## config.mk

```make
export PLATFORM = asap7
export DESIGN_NAME = layer_write_sequencer
export DESIGN_NICKNAME = d
export VERILOG_FILES = /design/src/rtl/dnn_pkg.sv /design/src/rtl/index_odometer.sv /design/src/rtl/layer_write_sequencer.sv
export SDC_FILE = /design/constraint.sdc
export NUM_CORES = 1
export LEC_CHECK = 0
export BUFFER_PORTS_ARGS = -buffer_cell BUFx2_ASAP7_75t_R
export CAP_MARGIN = 20
export CORE_AREA = 0.5 0.5 14.4 17.4
export CORNER = TC
export CTS_CLUSTER_DIAMETER = 10
export DETAILED_ROUTE_END_ITERATION = 8
export DIE_AREA = 0 0 14.9 17.9
export GPL_TIMING_DRIVEN = 0
export PLACE_DENSITY = 0.85
export SLEW_MARGIN = 20
export SYNTH_ARGS = -nofsm -noshare
export SYNTH_HDL_FRONTEND = slang
export SYNTH_SLANG_ARGS = --single-unit
```

## constraint.sdc

```tcl
# times in ps, capacitances in fF
create_clock -name clk -period 594 [get_ports clk]
set_input_delay 59.4 -clock clk [delete_from_list [all_inputs] [get_ports clk]]
set_output_delay 59.4 -clock clk [all_outputs]
set_load 2 [all_outputs]
```

## src/rtl/dnn_pkg.sv

```systemverilog
// Types and constants shared by the layer write-side blocks.
package dnn_pkg;

    typedef enum logic [1:0] {
        IDLE = 2'd0,
        LOAD = 2'd1,
        FIN  = 2'd2
    } state_t;

    localparam logic MODE_WEIGHTS      = 1'b0;
    localparam logic MODE_ACT          = 1'b1;
    localparam int   DEFAULT_DATA_SIZE = 64;
    localparam int   NUM_DIGITS        = 4;

endpackage

```

## src/rtl/index_odometer.sv

```systemverilog
// Four-digit mixed-radix counter; digit 0 is fastest, each digit wraps at its own limit.
module index_odometer
    import dnn_pkg::*;
#(
    parameter int IDX_W = 16
) (
    input  logic                                  clk,
    input  logic                                  rst_n,
    input  logic                                  clear,
    input  logic                                  inc,
    input  logic [NUM_DIGITS-1:0][IDX_W:0]        limit,
    output logic [NUM_DIGITS-1:0][IDX_W-1:0]      count,
    output logic                                  last
);

    logic [NUM_DIGITS-1:0] at_max;
    logic [NUM_DIGITS-1:0] carry;

    assign carry[0] = inc;

    generate
        for (genvar gi = 0; gi < NUM_DIGITS; gi++) begin : g_digit
            logic [IDX_W-1:0] count_reg;

            // Limits are one bit wider so a full 2^IDX_W range is expressible.
            assign at_max[gi] = ({1'b0, count_reg} == (limit[gi] - (IDX_W + 1)'(1)));
            assign count[gi]  = count_reg;

            if (gi < NUM_DIGITS - 1) begin : g_carry
                assign carry[gi + 1] = carry[gi] & at_max[gi];
            end

            always_ff @(posedge clk or negedge rst_n) begin
                if (!rst_n) begin
                    count_reg <= '0;
                end else if (clear) begin
                    count_reg <= '0;
                end else if (carry[gi]) begin
                    count_reg <= at_max[gi] ? '0 : count_reg + IDX_W'(1);
                end
            end
        end
    endgenerate

    assign last = &at_max;

endmodule

```

## src/rtl/layer_write_sequencer.sv

```systemverilog
// Turns a flat valid/ready word stream into indexed weight or activation write strobes.
module layer_write_sequencer
    import dnn_pkg::*;
#(
    parameter int DATA_SIZE   = DEFAULT_DATA_SIZE,
    parameter int NUM_INPUTS  = 1,
    parameter int NUM_OUTPUTS = 16,
    parameter int KERNEL_DIM  = 3,
    parameter int INPUT_DIM   = 28,
    parameter int IDX_W       = 16
) (
    input  logic                 clk,
    input  logic                 rst_n,
    input  logic                 start,
    input  logic                 mode,
    input  logic [DATA_SIZE-1:0] in_data,
    input  logic                 in_valid,
    output logic                 in_ready,
    output logic [DATA_SIZE-1:0] write_data,
    output logic [IDX_W-1:0]     index3,
    output logic [IDX_W-1:0]     index2,
    output logic [IDX_W-1:0]     index1,
    output logic [IDX_W-1:0]     index0,
    output logic                 write_weights,
    output logic                 write_act,
    output logic                 busy,
    output logic                 done
);

    localparam int LIM_W = IDX_W + 1;

    state_t                              state_reg;
    logic                                mode_reg;
    logic                                accept;
    logic                                odo_clear;
    logic                                odo_last;
    logic [NUM_DIGITS-1:0][IDX_W:0]      limit;
    logic [NUM_DIGITS-1:0][IDX_W-1:0]    count;

    assign accept    = in_valid && in_ready;
    assign odo_clear = (state_reg == IDLE) && start;

    always_comb begin
        if (mode_reg == MODE_WEIGHTS) begin
            limit[3] = LIM_W'(NUM_OUTPUTS);
            limit[2] = LIM_W'(NUM_INPUTS);
            limit[1] = LIM_W'(KERNEL_DIM);
            limit[0] = LIM_W'(KERNEL_DIM);
        end else begin
            limit[3] = LIM_W'(1);
            limit[2] = LIM_W'(NUM_INPUTS);
            limit[1] = LIM_W'(INPUT_DIM);
            limit[0] = LIM_W'(INPUT_DIM);
        end
    end

    index_odometer #(
        .IDX_W(IDX_W)
    ) u_odometer (
        .clk   (clk),
        .rst_n (rst_n),
        .clear (odo_clear),
        .inc   (accept),
        .limit (limit),
        .count (count),
        .last  (odo_last)
    );

    always_ff @(posedge clk or negedge rst_n) begin
        if (!rst_n) begin
            state_reg     <= IDLE;
            mode_reg      <= MODE_WEIGHTS;
            in_ready      <= 1'b0;
            busy          <= 1'b0;
            done          <= 1'b0;
            write_weights <= 1'b0;
            write_act     <= 1'b0;
            write_data    <= '0;
            index3        <= '0;
            index2        <= '0;
            index1        <= '0;
            index0        <= '0;
        end else begin
            write_weights <= 1'b0;
            write_act     <= 1'b0;
            done          <= 1'b0;
            case (state_reg)
                IDLE: begin
                    if (start) begin
                        mode_reg  <= mode;
                        state_reg <= LOAD;
                        in_ready  <= 1'b1;
                        busy      <= 1'b1;
                    end
                end
                LOAD: begin
                    if (accept) begin
                        write_data    <= in_data;
                        index3        <= count[3];
                        index2        <= count[2];
                        index1        <= count[1];
                        index0        <= count[0];
                        write_weights <= (mode_reg == MODE_WEIGHTS);
                        write_act     <= (mode_reg == MODE_ACT);
                        // Final strobe and done land together in the FIN cycle.
                        if (odo_last) begin
                            state_reg <= FIN;
                            in_ready  <= 1'b0;
                            done      <= 1'b1;
                        end
                    end
                end
                FIN: begin
                    state_reg <= IDLE;
                    busy      <= 1'b0;
                end
                default: begin
                    state_reg <= IDLE;
                    in_ready  <= 1'b0;
                    busy      <= 1'b0;
                end
            endcase
        end
    end

endmodule

```

==> metrics.md, run 1 <==
| Metric | Value |
|---|---|
| Crit-path max FO | 7 |
| Via count | between 10000 and 15000 |
| Cells resized by post-CTS repair | 0 |
| Final critical-path required period | 379.7 ps |
| Bufs and invs on worst path | 0 |
| Post-synthesis share of cell area spent on xor and xnor gates | under 10% |
| Adder-Cell Fraction of Synth Area | 0% |
| Clock tree skew after final layout | slightly above 6 ps |
| Level count of the clock H-tree | 4 |
| Cell taking the most area after synthesis | DFFASRHQNx1_ASAP7_75t_R |
| Clock transition at the registers of the reported paths | ~20 ps |
| Post-layout worst setup margin | about 210 ps |
| CP Capture Type | flop |
| Status | complete, no violations |
| Sink Count | 200 |
| Number of hold violations in the final report | 0 |
| Largest net degree at the start of global routing | 86 |
| Post-placement worst setup slack | between 200 and 250 ps |
| Maximum achievable frequency | around 2.6 GHz |
| Weighted congestion at the end of routability-driven global placement | ~0.57 |
| Iteration-0 DRC count of the detailed router | 292 |
| Total I/O pin count | roughly 200 |
| Cell depth of the worst flop-to-flop path | 6 |
| Die extent in x | ~15 microns |
| Leakage power total | around 120 nW |
| WP data arrival | about 450 ps |
| Post-synthesis average cell area | ~0.15 sq um |
| Cells along the critical path | OR5x1, OR3x1, OR5x1, OR5x1, XOR2x2, AND2x2 |
| Core Box Area | 231.4 sq um |
| Max-slew violation total from the final report | 0 |
| Largest vdd supply drop | between 3 and 4 mV |
| Family with the most delay on the worst path | simple AND/OR/NAND/NOR gates |
| Ys flop type | DFFASRHQNx1_ASAP7_75t_R |
| Sum of net half-perimeters after detailed placement | 2149 microns |
| DRC violations left | 0 |
| Die Y-Extent | approximately 18 microns |
| Initial standard-cell utilization of the core | between 60% and 70% |
| Leading post-synthesis cells by cell area | DFFASRHQNx1_ASAP7_75t_R (54%), AND3x1_ASAP7_75t_R (6.1%), AO21x1_ASAP7_75t_R (5.7%) |
| Peak per-stage delay on the critical path | between 80 and 90 ps |
| Setup CP Type | flop to flop |
| Transition time of the tightest slew-check pin | approximately 210 ps |
| Simple-gate share of the synthesized area | between 20% and 30% |
| Mapped Cells | ~950 |
| Count of endpoints failing setup in the final report | 0 |
| Total CTS buffers | 17 |
| Gate power share | between 40% and 50% |
| Top-area cell type share of the netlist area | a little over half |
| Clock tree from TritonCTS | done |
| Routed wire length per instance | approximately 1.9 microns |
| Area Overhead vs Synth | 24.24% |
| Leading post-synthesis cells by instance count | DFFASRHQNx1_ASAP7_75t_R (200), INVx1_ASAP7_75t_R (149), AND3x1_ASAP7_75t_R (97) |
| First-pass GRT wire length | around 4600 microns |
| Cell with the largest stage delay on the worst path | DFFASRHQNx1_ASAP7_75t_R |
| Antenna violation net count after detailed routing | 0 |
| Post-synthesis async set-or-reset flop share | 100.0% |
| Finished Core Util | around three quarters |
| Switching component of the power | between 0.5 and 0.6 mW |
| Worst-case clock buffer depth | 2 |
| ANT cells | 0 |
| RSZ-0062 raised after global routing | no |
| Switching share of total power | a little over a third |
| Cell depth of the worst setup path | 6 |
| Complex-gate fraction of the synthesized area | approximately 15% |
| Final-layout worst hold slack | roughly 3.5 ps |
| Pre-Repair DR Iteration Count | 4 |
| Most common cell in the synthesized netlist | DFFASRHQNx1_ASAP7_75t_R |
| Share of the clock period used by the worst path | 63.93% |
| Classification of the worst-slack hold path | input port to flop |
| Via count of the first global-routing pass | roughly 9400 |
| Worst skew pair latency | 86 ps |
| Critical Path RT | about 660 ps |
| Net count reported at finish | roughly 1500 |
| Number of vias per cell | just under 7 |
| Cell mode on critical path | OR5x1_ASAP7_75t_R |
| Residual overflow from global routing | 0 |
| Register share of total power | a little under 40% |
| Worst hold path depth | 3 |
| Power density normalized to cell area | just under 9000 mW/mm^2 |
| Combinational family with the most area after synthesis | simple AND/OR/NAND/NOR gates |
| Maxcap violations | 0 |
| Total GRT Usage | about an eighth |
| Post-synthesis sequential element count | 200 |
| Internal power summed over all cells | roughly 1 mW |
| Setup Total Neg Slack | 0 ps |
| Synthesis warning total | 1 |
| Share of total power in the clock network | 18.4% |
| Startpoint Class | flop |
| DIE AREA | about 270 sq um |
| Post-synthesis cell area | 139.2 sq um |
| Buffer cell driving the clock tree root | BUFx4_ASAP7_75t_R |
| Share of layout cells above drive strength 1 | 32.23% |
| Worst slew margin relative to its limit | approximately a third |
| Row cnt | 62 |
| Overall routed net length | between 2000 and 3000 microns |
| Count of buffers from port buffering | between 200 and 250 |
| Synth cell types | 29 |
| Seq/Total Area, Yosys | ~54% |
-- worst reg2reg max path, delay by kind of cell (launching register included) --
kind / cells / stage delay [ps]
XOR/XNOR: 1 / 35
AND/OR/NAND/NOR: 5 / 244
flip-flops: 1 / 83
-- metrics by stage --
stage / std cells / area (sq um) / power, mW
4_1_cts: 1505 / 172.1 / 1.545
2_1_floorplan: 1145 / 147.9 / 1.046
3_3_place_gp: 1470 / 166.2 / 1.255
3_5_place_dp: 1472 / 167.1 / 1.265
5_1_grt: 1517 / 172.9 / 1.594
6_report: 1517 / 172.9 / 1.545
-- final timing paths --
check / slack [ps] / start / to
min in group asynchronous: 8 / rst_n / index2[4]
hold reg to reg: 66 / u_odometer.g_digit[3].count_reg[4] / u_odometer.g_digit[3].count_reg[4]
setup / recovery: 214 / u_odometer.g_digit[3].count_reg[1] / u_odometer.g_digit[3].count_reg[15]
hold / removal: 3 / in_data[62] / write_data[62]
setup reg to reg: 214 / u_odometer.g_digit[3].count_reg[1] / u_odometer.g_digit[3].count_reg[15]
max in group asynchronous: 463 / rst_n / write_data[27]
-- cells in the final DEF (no fill, tap or decap), types with 13 or more instances in the layout --
cell type,count
BUFx2_ASAP7_75t_R,273
DFFASRHQNx1_ASAP7_75t_R,200
TIEHIx1_ASAP7_75t_R,200
INVx1_ASAP7_75t_R,149
AND3x1_ASAP7_75t_R,97
AO21x1_ASAP7_75t_R,90
OA21x2_ASAP7_75t_R,68
NAND2x1_ASAP7_75t_R,63
OR3x1_ASAP7_75t_R,42
OAI21x1_ASAP7_75t_R,30
AND2x2_ASAP7_75t_R,28
XOR2x2_ASAP7_75t_R,21
BUFx10_ASAP7_75t_R,17
OR4x1_ASAP7_75t_R,16
NOR2x1_ASAP7_75t_R,13
OR5x1_ASAP7_75t_R,13
-- metal layers --
layer	up-vias	wire, microns	GRT usage (%)
M7	-	0	0
M6	0	0	0
M5	0	84	3.163
M4	118	397	3.608
M3	828	1469	27.31
M2	5573	946	31.66
M1	3787	-	-
-- area by class of cell --
cell class	instances	area [sq um]
Timing Repair Buffer	218	16.72
Clock inverter	10	0.8748
Inverter	149	6.517
Buffer	60	4.476
Sequential cell	200	75.82
Tap cell	124	3.616
Fill cell	1188	58.48
Tie cell	200	8.748
Multi-Input combinational cell	536	52.34
Clock buffer	20	3.820
-- repair_timing --
item,in CTS,in global routing
endpoints found under the hold margin,42,12
hold buffers,3,12
setup endpoints to repair,0,0
setup buffers,0,0
-- power by group through the flow --
stage	combinational [mW]	sequential, mW	clock [mW]
floorplan	0.444	0.602	0
global placement	0.648	0.608	0
detailed placement	0.656	0.609	0
CTS	0.661	0.599	0.285
global route	0.694	0.605	0.296
finish	0.662	0.599	0.284
-- cell families (layout without fill, tap and decap cells) --
kind of cell / after synthesis / in the layout
AND/OR/NAND/NOR: 310 / 310
buffers and inverters: 209 / 457
AO/OA/AOI/OAI: 204 / 204
flip-flops: 200 / 200
XOR/XNOR: 22 / 22
other: 1 / 200
Power figures use the tool's default switching activity.
==> inputs of run 2 (changes only) <==
--- a/config.mk
+++ b/config.mk
@@ -7,13 +7,13 @@
 export LEC_CHECK = 0
 export BUFFER_PORTS_ARGS = -buffer_cell BUFx2_ASAP7_75t_R
 export CAP_MARGIN = 20
-export CORE_AREA = 0.5 0.5 14.4 17.4
+export CORE_AREA = 0.5 0.5 15.7 18.9
 export CORNER = TC
 export CTS_CLUSTER_DIAMETER = 10
 export DETAILED_ROUTE_END_ITERATION = 8
-export DIE_AREA = 0 0 14.9 17.9
+export DIE_AREA = 0 0 16.2 19.4
 export GPL_TIMING_DRIVEN = 0
-export PLACE_DENSITY = 0.85
+export PLACE_DENSITY = 0.76
 export SLEW_MARGIN = 20
 export SYNTH_ARGS = -nofsm -noshare
 export SYNTH_HDL_FRONTEND = slang
==> constraint.sdc (replaced) <==
# times in ps, capacitances in fF
create_clock -name clk -period 330 [get_ports clk]
set_input_delay 33 -clock clk [delete_from_list [all_inputs] [get_ports clk]]
set_output_delay 33 -clock clk [all_outputs]
set_load 2 [all_outputs]
==> run 2 against run 1 <==
The flow now finishes with violations (negative setup slack). Core utilization down 6.0 points. Non-clock buffer count up 193. Via count up 9.8%. Cell count up 14%. Combinational power up 92%. Critical endpoint is now u_odometer.g_digit[2].count_reg[14]. Largest cell class unchanged.
==> metrics.md, run 2 (synthesis results as in run 1) <==
| Metric | Value |
|---|---|
| Transition time of the tightest slew-check pin | 223.8 ps (+13.04 ps) |
| Share of the clock period used by the worst path | 106.7% (+43 points) |
| Clock tree from TritonCTS | done |
| Iteration-0 DRC count of the detailed router | 265 (-9.2%) |
| Power density normalized to cell area | 15130 mW/mm^2 (+69%) |
| Level count of the clock H-tree | 4 (unchanged) |
| Largest vdd supply drop | 6.649 mV (+72%) |
| Overall routed net length | 3331 microns (+15%) |
| Most used cells in the layout excluding fill and tap cells | BUFx2_ASAP7_75t_R (382), DFFASRHQNx1_ASAP7_75t_R (200), TIEHIx1_ASAP7_75t_R (200), INVx1_ASAP7_75t_R (149), AND3x1_ASAP7_75t_R (97) |
| Maxcap violations | 0 (unchanged) |
| Core Box Area | 277.6 sq um (+20%) |
| Cells along the critical path | BUFx3, AND4x1, AOI21x1, OR4x1, BUFx6f, OR5x1, XOR2x2, AND2x4 |
| Count of buffers from port buffering | 201 (unchanged) |
| Routed wire length per instance | 1.932 microns (+1.1%) |
| Leading cell type in the layout, fill and taps excluded | BUFx2_ASAP7_75t_R |
| Antenna violation net count after detailed routing | 0 (unchanged) |
| Crit-path max FO | 5 (-2) |
| Critical Path RT | 397 ps (-264 ps) |
| Share of layout cells above drive strength 1 | 40.81% (+8.6 points) |
| Final critical-path required period | 352.2 ps (-27.55 ps) |
| Weighted congestion at the end of routability-driven global placement | 0.5474 (-4.3%) |
| Instance count after placement with tap cells included | 1484 (+0.82%) |
| Largest net degree at the start of global routing | 85 (-1.2%) |
| ANT cells | 0 (unchanged) |
| Pre-Repair DR Iteration Count | 4 (unchanged) |
| Leakage power total | 146.8 nW (+21%) |
| Post-placement cell area | 167.6 sq um (+0.28%) |
| Cell Count, Final, Fillers Out | 1724 (+14%) |
| Count of endpoints failing setup in the final report | 17 (+17) |
| Via count | 11319 (+9.8%) |
| Peak per-stage delay on the critical path | 59 ps (-24 ps) |
| Sum of net half-perimeters after detailed placement | 2131 microns (-0.86%) |
| RSZ-0062 raised after global routing | yes |
| Status | complete, but fails checks |
| DIE AREA | 314.3 sq um (+18%) |
| Total I/O pin count | 202 (unchanged) |
| Classification of the worst-slack hold path | input port to flop |
| Worst slew margin relative to its limit | 30.06% (-4.1 points) |
| Sink Count | 200 (unchanged) |
| Cell with the largest stage delay on the worst path | OR5x1_ASAP7_75t_R |
| DRC violations left | 0 (unchanged) |
| Family with the most delay on the worst path | simple AND/OR/NAND/NOR gates |
| Clock tree skew after final layout | 8.183 ps (+2.035 ps) |
| Post-route standard cell area excluding fillers | 190.8 sq um (+10%) |
| Total GRT Usage | 12.74% (-0.58 points) |
| Net count reported at finish | 1644 (+13%) |
| Area Overhead vs Synth | 37.06% |
| Power after layout | 2.886 mW (+87%) |
| Post-layout worst setup margin | -22.18 ps (-236.5 ps) |
| Number of hold violations in the final report | 0 (unchanged) |
| Worst-case clock buffer depth | 2 (unchanged) |
| Number of vias per cell | 6.566 (-3.4%) |
| Via count of the first global-routing pass | 10404 (+10%) |
| Buffer cell driving the clock tree root | BUFx4_ASAP7_75t_R |
| Residual overflow from global routing | 0 (unchanged) |
| Max-slew violation total from the final report | 0 (unchanged) |
| Die extent in x | 16.20 microns (+8.7%) |
| Post-placement worst setup slack | -42.77 ps (-265.4 ps) |
| Die Y-Extent | 19.40 microns (+8.4%) |
| Row cnt | 68 (+9.7%) |
| WP data arrival | 419 ps (-28 ps) |
| CP Capture Type | flop |
| Startpoint Class | flop |
| Clock transition at the registers of the reported paths | 20 ps (about the same) |
| First-pass GRT wire length | 5254 microns (+13%) |
| Violated checks | negative setup slack |
| Maximum achievable frequency | 2.839 GHz (+7.8%) |
| Setup CP Type | flop to flop |
| Worst skew pair latency | 89 ps (+3 ps) |
| Total CTS buffers | 17 (unchanged) |
| Final-layout worst hold slack | 9.974 ps (+6.477 ps) |
| Bufs and invs on worst path | 2 (+2) |
| Initial standard-cell utilization of the core | 50.14% (-10 points) |
-- run 2: through the flow --
| step | TNS [ps] | util (%) |
|---|---|---|
| after floorplan | -84.11 | - |
| after global placement | -10959 | 60.03 |
| after detailed placement | -458.5 | 60.38 |
| after CTS | -148.5 | 67.88 |
| after global routing | -294.2 | 68.72 |
| final | -174.3 | 68.72 |
-- run 2: cell type report --
cell class                 instances  area [sq um]
tie                              200         8.748
sequential                       200         75.82
clock inverter                    12         2.172
inverter                         149         6.517
timing repair buffer             414         32.29
multi-input combinational        536         52.60
buffer                            57         4.870
tap                              136         3.966
fill                            1333         86.82
clock buffer                      20         3.791
-- run 2: final timing paths --
check,startpoint,to,slack [ps],cells after the start
min in group asynchronous,rst_n,write_data[47],14,5
hold / removal,in_data[17],write_data[17],10,5
max in group asynchronous,rst_n,write_data[10],196,6
setup reg to reg,u_odometer.g_digit[0].count_reg[0],u_odometer.g_digit[2].count_reg[14],-22,8
hold reg to reg,u_odometer.g_digit[3].count_reg[9],u_odometer.g_digit[3].count_reg[9],69,1
setup / recovery,u_odometer.g_digit[0].count_reg[0],u_odometer.g_digit[2].count_reg[14],-22,8
-- run 2: per-layer routing --
metal / up-vias / GRT usage [%] / wire length, microns
M4: 93 / 3.696 / 471
M6: 0 / 0 / 0
M7: - / 0 / 0
M3: 910 / 26.37 / 1701
M5: 0 / 2.433 / 63
M2: 6142 / 30.08 / 1095
M1: 4174 / - / -
-- run 2: power breakdown --
part / internal [mW] / total [mW] / leakage [nW] / switching, mW
sequential: 0.987 / 1.07 / 32.9 / 0.0848
clock: 0.260 / 0.543 / 7.26 / 0.284
combinational: 0.602 / 1.27 / 107 / 0.669
-- run 2: worst reg2reg max path, stage by stage (launching register included) --
cell and delay, ps:
DFFASRHQNx1_ASAP7_75t_R 55, BUFx3_ASAP7_75t_R 24, AND4x1_ASAP7_75t_R 39, AOI21x1_ASAP7_75t_R 15
OR4x1_ASAP7_75t_R 53, BUFx6f_ASAP7_75t_R 28, OR5x1_ASAP7_75t_R 59, XOR2x2_ASAP7_75t_R 41
AND2x4_ASAP7_75t_R 18
-- run 2: what timing repair did --
item                                   CTS  global route
endpoints found under the hold margin  116             2
gates resized for setup                 26             8
cloned                                   5             0
setup buffers                           45            25
hold buffers                           134             2
pin swaps                               27            21
setup endpoints to repair               38            37
==> inputs of run 3 (changes only) <==
==> constraint.sdc (replaced) <==
# times in ps, capacitances in fF
create_clock -name clk -period 330 [get_ports clk]
set_input_delay 33 -clock clk [delete_from_list [all_inputs] [get_ports clk]]
set_output_delay 33 -clock clk [all_outputs]
set_load 10 [all_outputs]
==> run 3 against run 2 <==
The flow still finishes with violations (negative setup slack). Sequential cell count unchanged. Cell count is 0.46% lower. Combinational power rose by 60%. Count of clock-buffer cells in the layout shrank 1. Clock power shrank 8.8%. Sequential share of layout area up 0.44 points. Critical path depth unchanged. Core utilization down 0.75 points. Global-route usage up 0.10 points. First-iteration DRC count shrank 25%. Via count increased by 1.1%. Sequential power hardly changed. Critical endpoint unchanged.
==> metrics.md, run 3 (synthesis results as in run 1) <==
| Metric | Value |
|---|---|
| Critical Path RT | 397 ps (about the same) |
| CP Capture Type | flop |
| Status | complete, but fails checks |
| Power density normalized to cell area | 19100 mW/mm^2 (+26%) |
| Instance count after placement with tap cells included | 1484 (unchanged) |
| First-pass GRT wire length | 5273 microns (+0.36%) |
| Sink Count | 200 (unchanged) |
| Post-route standard cell area excluding fillers | 188.7 sq um (-1.1%) |
| Maxcap violations | 0 (unchanged) |
| Cell depth of the worst setup path | 8 (unchanged) |
| Switching share of total power | 49.20% (+13 points) |
| ANT cells | 0 (unchanged) |
| Share of the clock period used by the worst path | 105.7% (-1.0 points) |
| Internal power summed over all cells | 1.830 mW (-0.98%) |
| Initial standard-cell utilization of the core | 50.14% (unchanged) |
| Final-layout worst hold slack | 2.984 ps (-6.990 ps) |
| Violated checks | negative setup slack |
| Worst skew pair latency | 87 ps (-2 ps) |
| Antenna violation net count after detailed routing | 0 (unchanged) |
| Count of endpoints failing setup in the final report | 18 (+1) |
| Final critical-path required period | 348.8 ps (-3.399 ps) |
| Level count of the clock H-tree | 4 (unchanged) |
| Post-placement worst setup slack | -40.98 ps (+1.785 ps) |
| Iteration-0 DRC count of the detailed router | 199 (-25%) |
| Bufs and invs on worst path | 2 (unchanged) |
| Clock transition at the registers of the reported paths | 18 ps (-2 ps) |
| Clock tree skew after final layout | 6.487 ps (-1.696 ps) |
| Core Box Area | 277.6 sq um (unchanged) |
| Largest net degree at the start of global routing | 86 (+1.2%) |
| Residual overflow from global routing | 0 (unchanged) |
| Number of vias per cell | 6.670 (+1.6%) |
| Worst slew margin relative to its limit | 40.96% (+11 points) |
| Weighted congestion at the end of routability-driven global placement | 0.5522 (+0.88%) |
| FF-to-FF Start | u_odometer.g_digit[0].count_reg[0] |
| Die Y-Extent | 19.40 microns (unchanged) |
| Share of total power in the clock network | 13.7% (-5.1 points) |
| End of the critical path | u_odometer.g_digit[2].count_reg[14] |
| Maximum achievable frequency | 2.867 GHz (+0.97%) |
| Cell with the largest stage delay on the worst path | OR5x1_ASAP7_75t_R |
| Clock tree from TritonCTS | done |
| Leading cell type in the layout, fill and taps excluded | BUFx2_ASAP7_75t_R |
| Via count | 11446 (+1.1%) |
| Switching component of the power | 1.773 mW (+71%) |
| Sum of net half-perimeters after detailed placement | 2179 microns (+2.3%) |
| Via count of the first global-routing pass | 10491 (+0.84%) |
| Cell Count, Final, Fillers Out | 1716 (-0.46%) |
| Buffer cell driving the clock tree root | BUFx4_ASAP7_75t_R |
| Total I/O pin count | 202 (unchanged) |
| Count of buffers from port buffering | 201 (unchanged) |
| Net count reported at finish | 1638 (-0.36%) |
| Peak per-stage delay on the critical path | 60 ps (+2 ps) |
| Register share of total power | 29.8% (-7.3 points) |
| Setup CP Type | flop to flop |
| DIE AREA | 314.3 sq um (unchanged) |
| Endpoint of the worst-slack reg-to-reg timing path | u_odometer.g_digit[2].count_reg[14] |
| Area Overhead vs Synth | 35.56% |
| Transition time of the tightest slew-check pin | 188.9 ps (-34.89 ps) |
| Die extent in x | 16.20 microns (unchanged) |
| Worst reg2reg setup slack | -19 ps (+3 ps) |
| Cells along the critical path | BUFx3, AND4x1, AOI21x1, OR4x1, BUFx6f, OR5x1, XOR2x2, AND2x4 |
| Post-placement cell area | 167.6 sq um (about the same) |
| Row cnt | 68 (unchanged) |
| Crit-path max FO | 4 (-1) |
| WP data arrival | 415 ps (-3 ps) |
| Worst-case clock buffer depth | 2 (unchanged) |
| Total CTS buffers | 17 (unchanged) |
| Gate power share | 56.4% (+12 points) |
| Post-layout worst setup margin | -18.78 ps (+3.399 ps) |
| Share of layout cells above drive strength 1 | 40.57% (-0.24 points) |
| Startpoint Class | flop |
| Max-slew violation total from the final report | 0 (unchanged) |
| Finished Core Util | 67.97% (-0.75 points) |
| Largest vdd supply drop | 9.123 mV (+37%) |
| RSZ-0062 raised after global routing | yes |
| Launch point of the critical path | u_odometer.g_digit[0].count_reg[0] |
| Pre-Repair DR Iteration Count | 4 (unchanged) |
| Leakage power total | 144.6 nW (-1.5%) |
| Overall routed net length | 3352 microns (+0.63%) |
| Family with the most delay on the worst path | simple AND/OR/NAND/NOR gates |
| Classification of the worst-slack hold path | input port to async pin |
| Number of hold violations in the final report | 0 (unchanged) |
| DRC violations left | 0 (unchanged) |
| Cell depth of the worst flop-to-flop path | 8 (unchanged) |
| Total GRT Usage | 12.84% (+0.10 points) |
| Routed wire length per instance | 1.953 microns (+1.1%) |
| Most used cells in the layout excluding fill and tap cells | BUFx2_ASAP7_75t_R (381), DFFASRHQNx1_ASAP7_75t_R (200), TIEHIx1_ASAP7_75t_R (200), INVx1_ASAP7_75t_R (148), AND3x1_ASAP7_75t_R (96) |
==> run 3: area by class of cell <==
class | instances | area (sq um)
clock buffers | 19 | 3.514
well taps | 136 | 3.966
flip-flops and latches | 200 | 75.82
inverters | 149 | 6.532
tie cells | 200 | 8.748
clock inverters | 11 | 0.9477
fillers | 1266 | 88.91
repair buffers | 410 | 32.12
multi-input cells | 536 | 52.56
plain buffers | 55 | 4.491
==> run 3: metal layers <==
layer | wire, microns | vias up | global-route usage (%)
M3 | 1743 | 956 | 26.94
M5 | 79 | 0 | 2.674
M4 | 458 | 115 | 3.384
M6 | 0 | 0 | 0
M2 | 1071 | 6215 | 29.99
M1 | - | 4160 | -
M7 | 0 | - | 0
==> run 3: metrics by stage <==
| stage | total power, mW | setup TNS, ps |
|---|---|---|
| 3_5_place_dp | 3.044 | -474.1 |
| 4_1_cts | 3.590 | -134.1 |
| 5_1_grt | 3.694 | -305.4 |
| 2_1_floorplan | 2.642 | -84.66 |
| 6_report | 3.604 | -128.6 |
| 3_3_place_gp | 3.032 | -11274 |
==> run 3: worst register-to-register path, stage delays in order, from the launching register on <==
cell,delay (ps)
DFFASRHQNx1_ASAP7_75t_R,55
BUFx3_ASAP7_75t_R,23
AND4x1_ASAP7_75t_R,37
AOI21x1_ASAP7_75t_R,14
OR4x1_ASAP7_75t_R,52
BUFx6f_ASAP7_75t_R,28
OR5x1_ASAP7_75t_R,61
XOR2x2_ASAP7_75t_R,42
AND2x4_ASAP7_75t_R,18
==> run 3: how the worst min path moves through the flow <==
stage	endpoint	cells past startpoint
3_3_place_gp	write_data[12]	2
3_5_place_dp	write_data[22]	1
2_1_floorplan	busy	0
6_report	write_data[20]	4
4_1_cts	write_data[20]	4
5_1_grt	write_data[20]	4
==> run 3: power groups by stage <==
stage	clock [mW]	combinational [mW]	sequential, mW
4_1_cts	0.499	2.02	1.07
2_1_floorplan	0	1.56	1.08
5_1_grt	0.518	2.09	1.09
3_3_place_gp	0	1.94	1.10
6_report	0.495	2.03	1.07
3_5_place_dp	0	1.95	1.10
==> run 3: what timing repair did <==
action	4_1_cts	5_1_grt
hold endpoints to repair	109	2
pin swaps	36	33
gates cloned	3	1
hold buffers	133	2
endpoints found under the setup margin	38	42
resized for setup	19	12
setup buffers	45	24
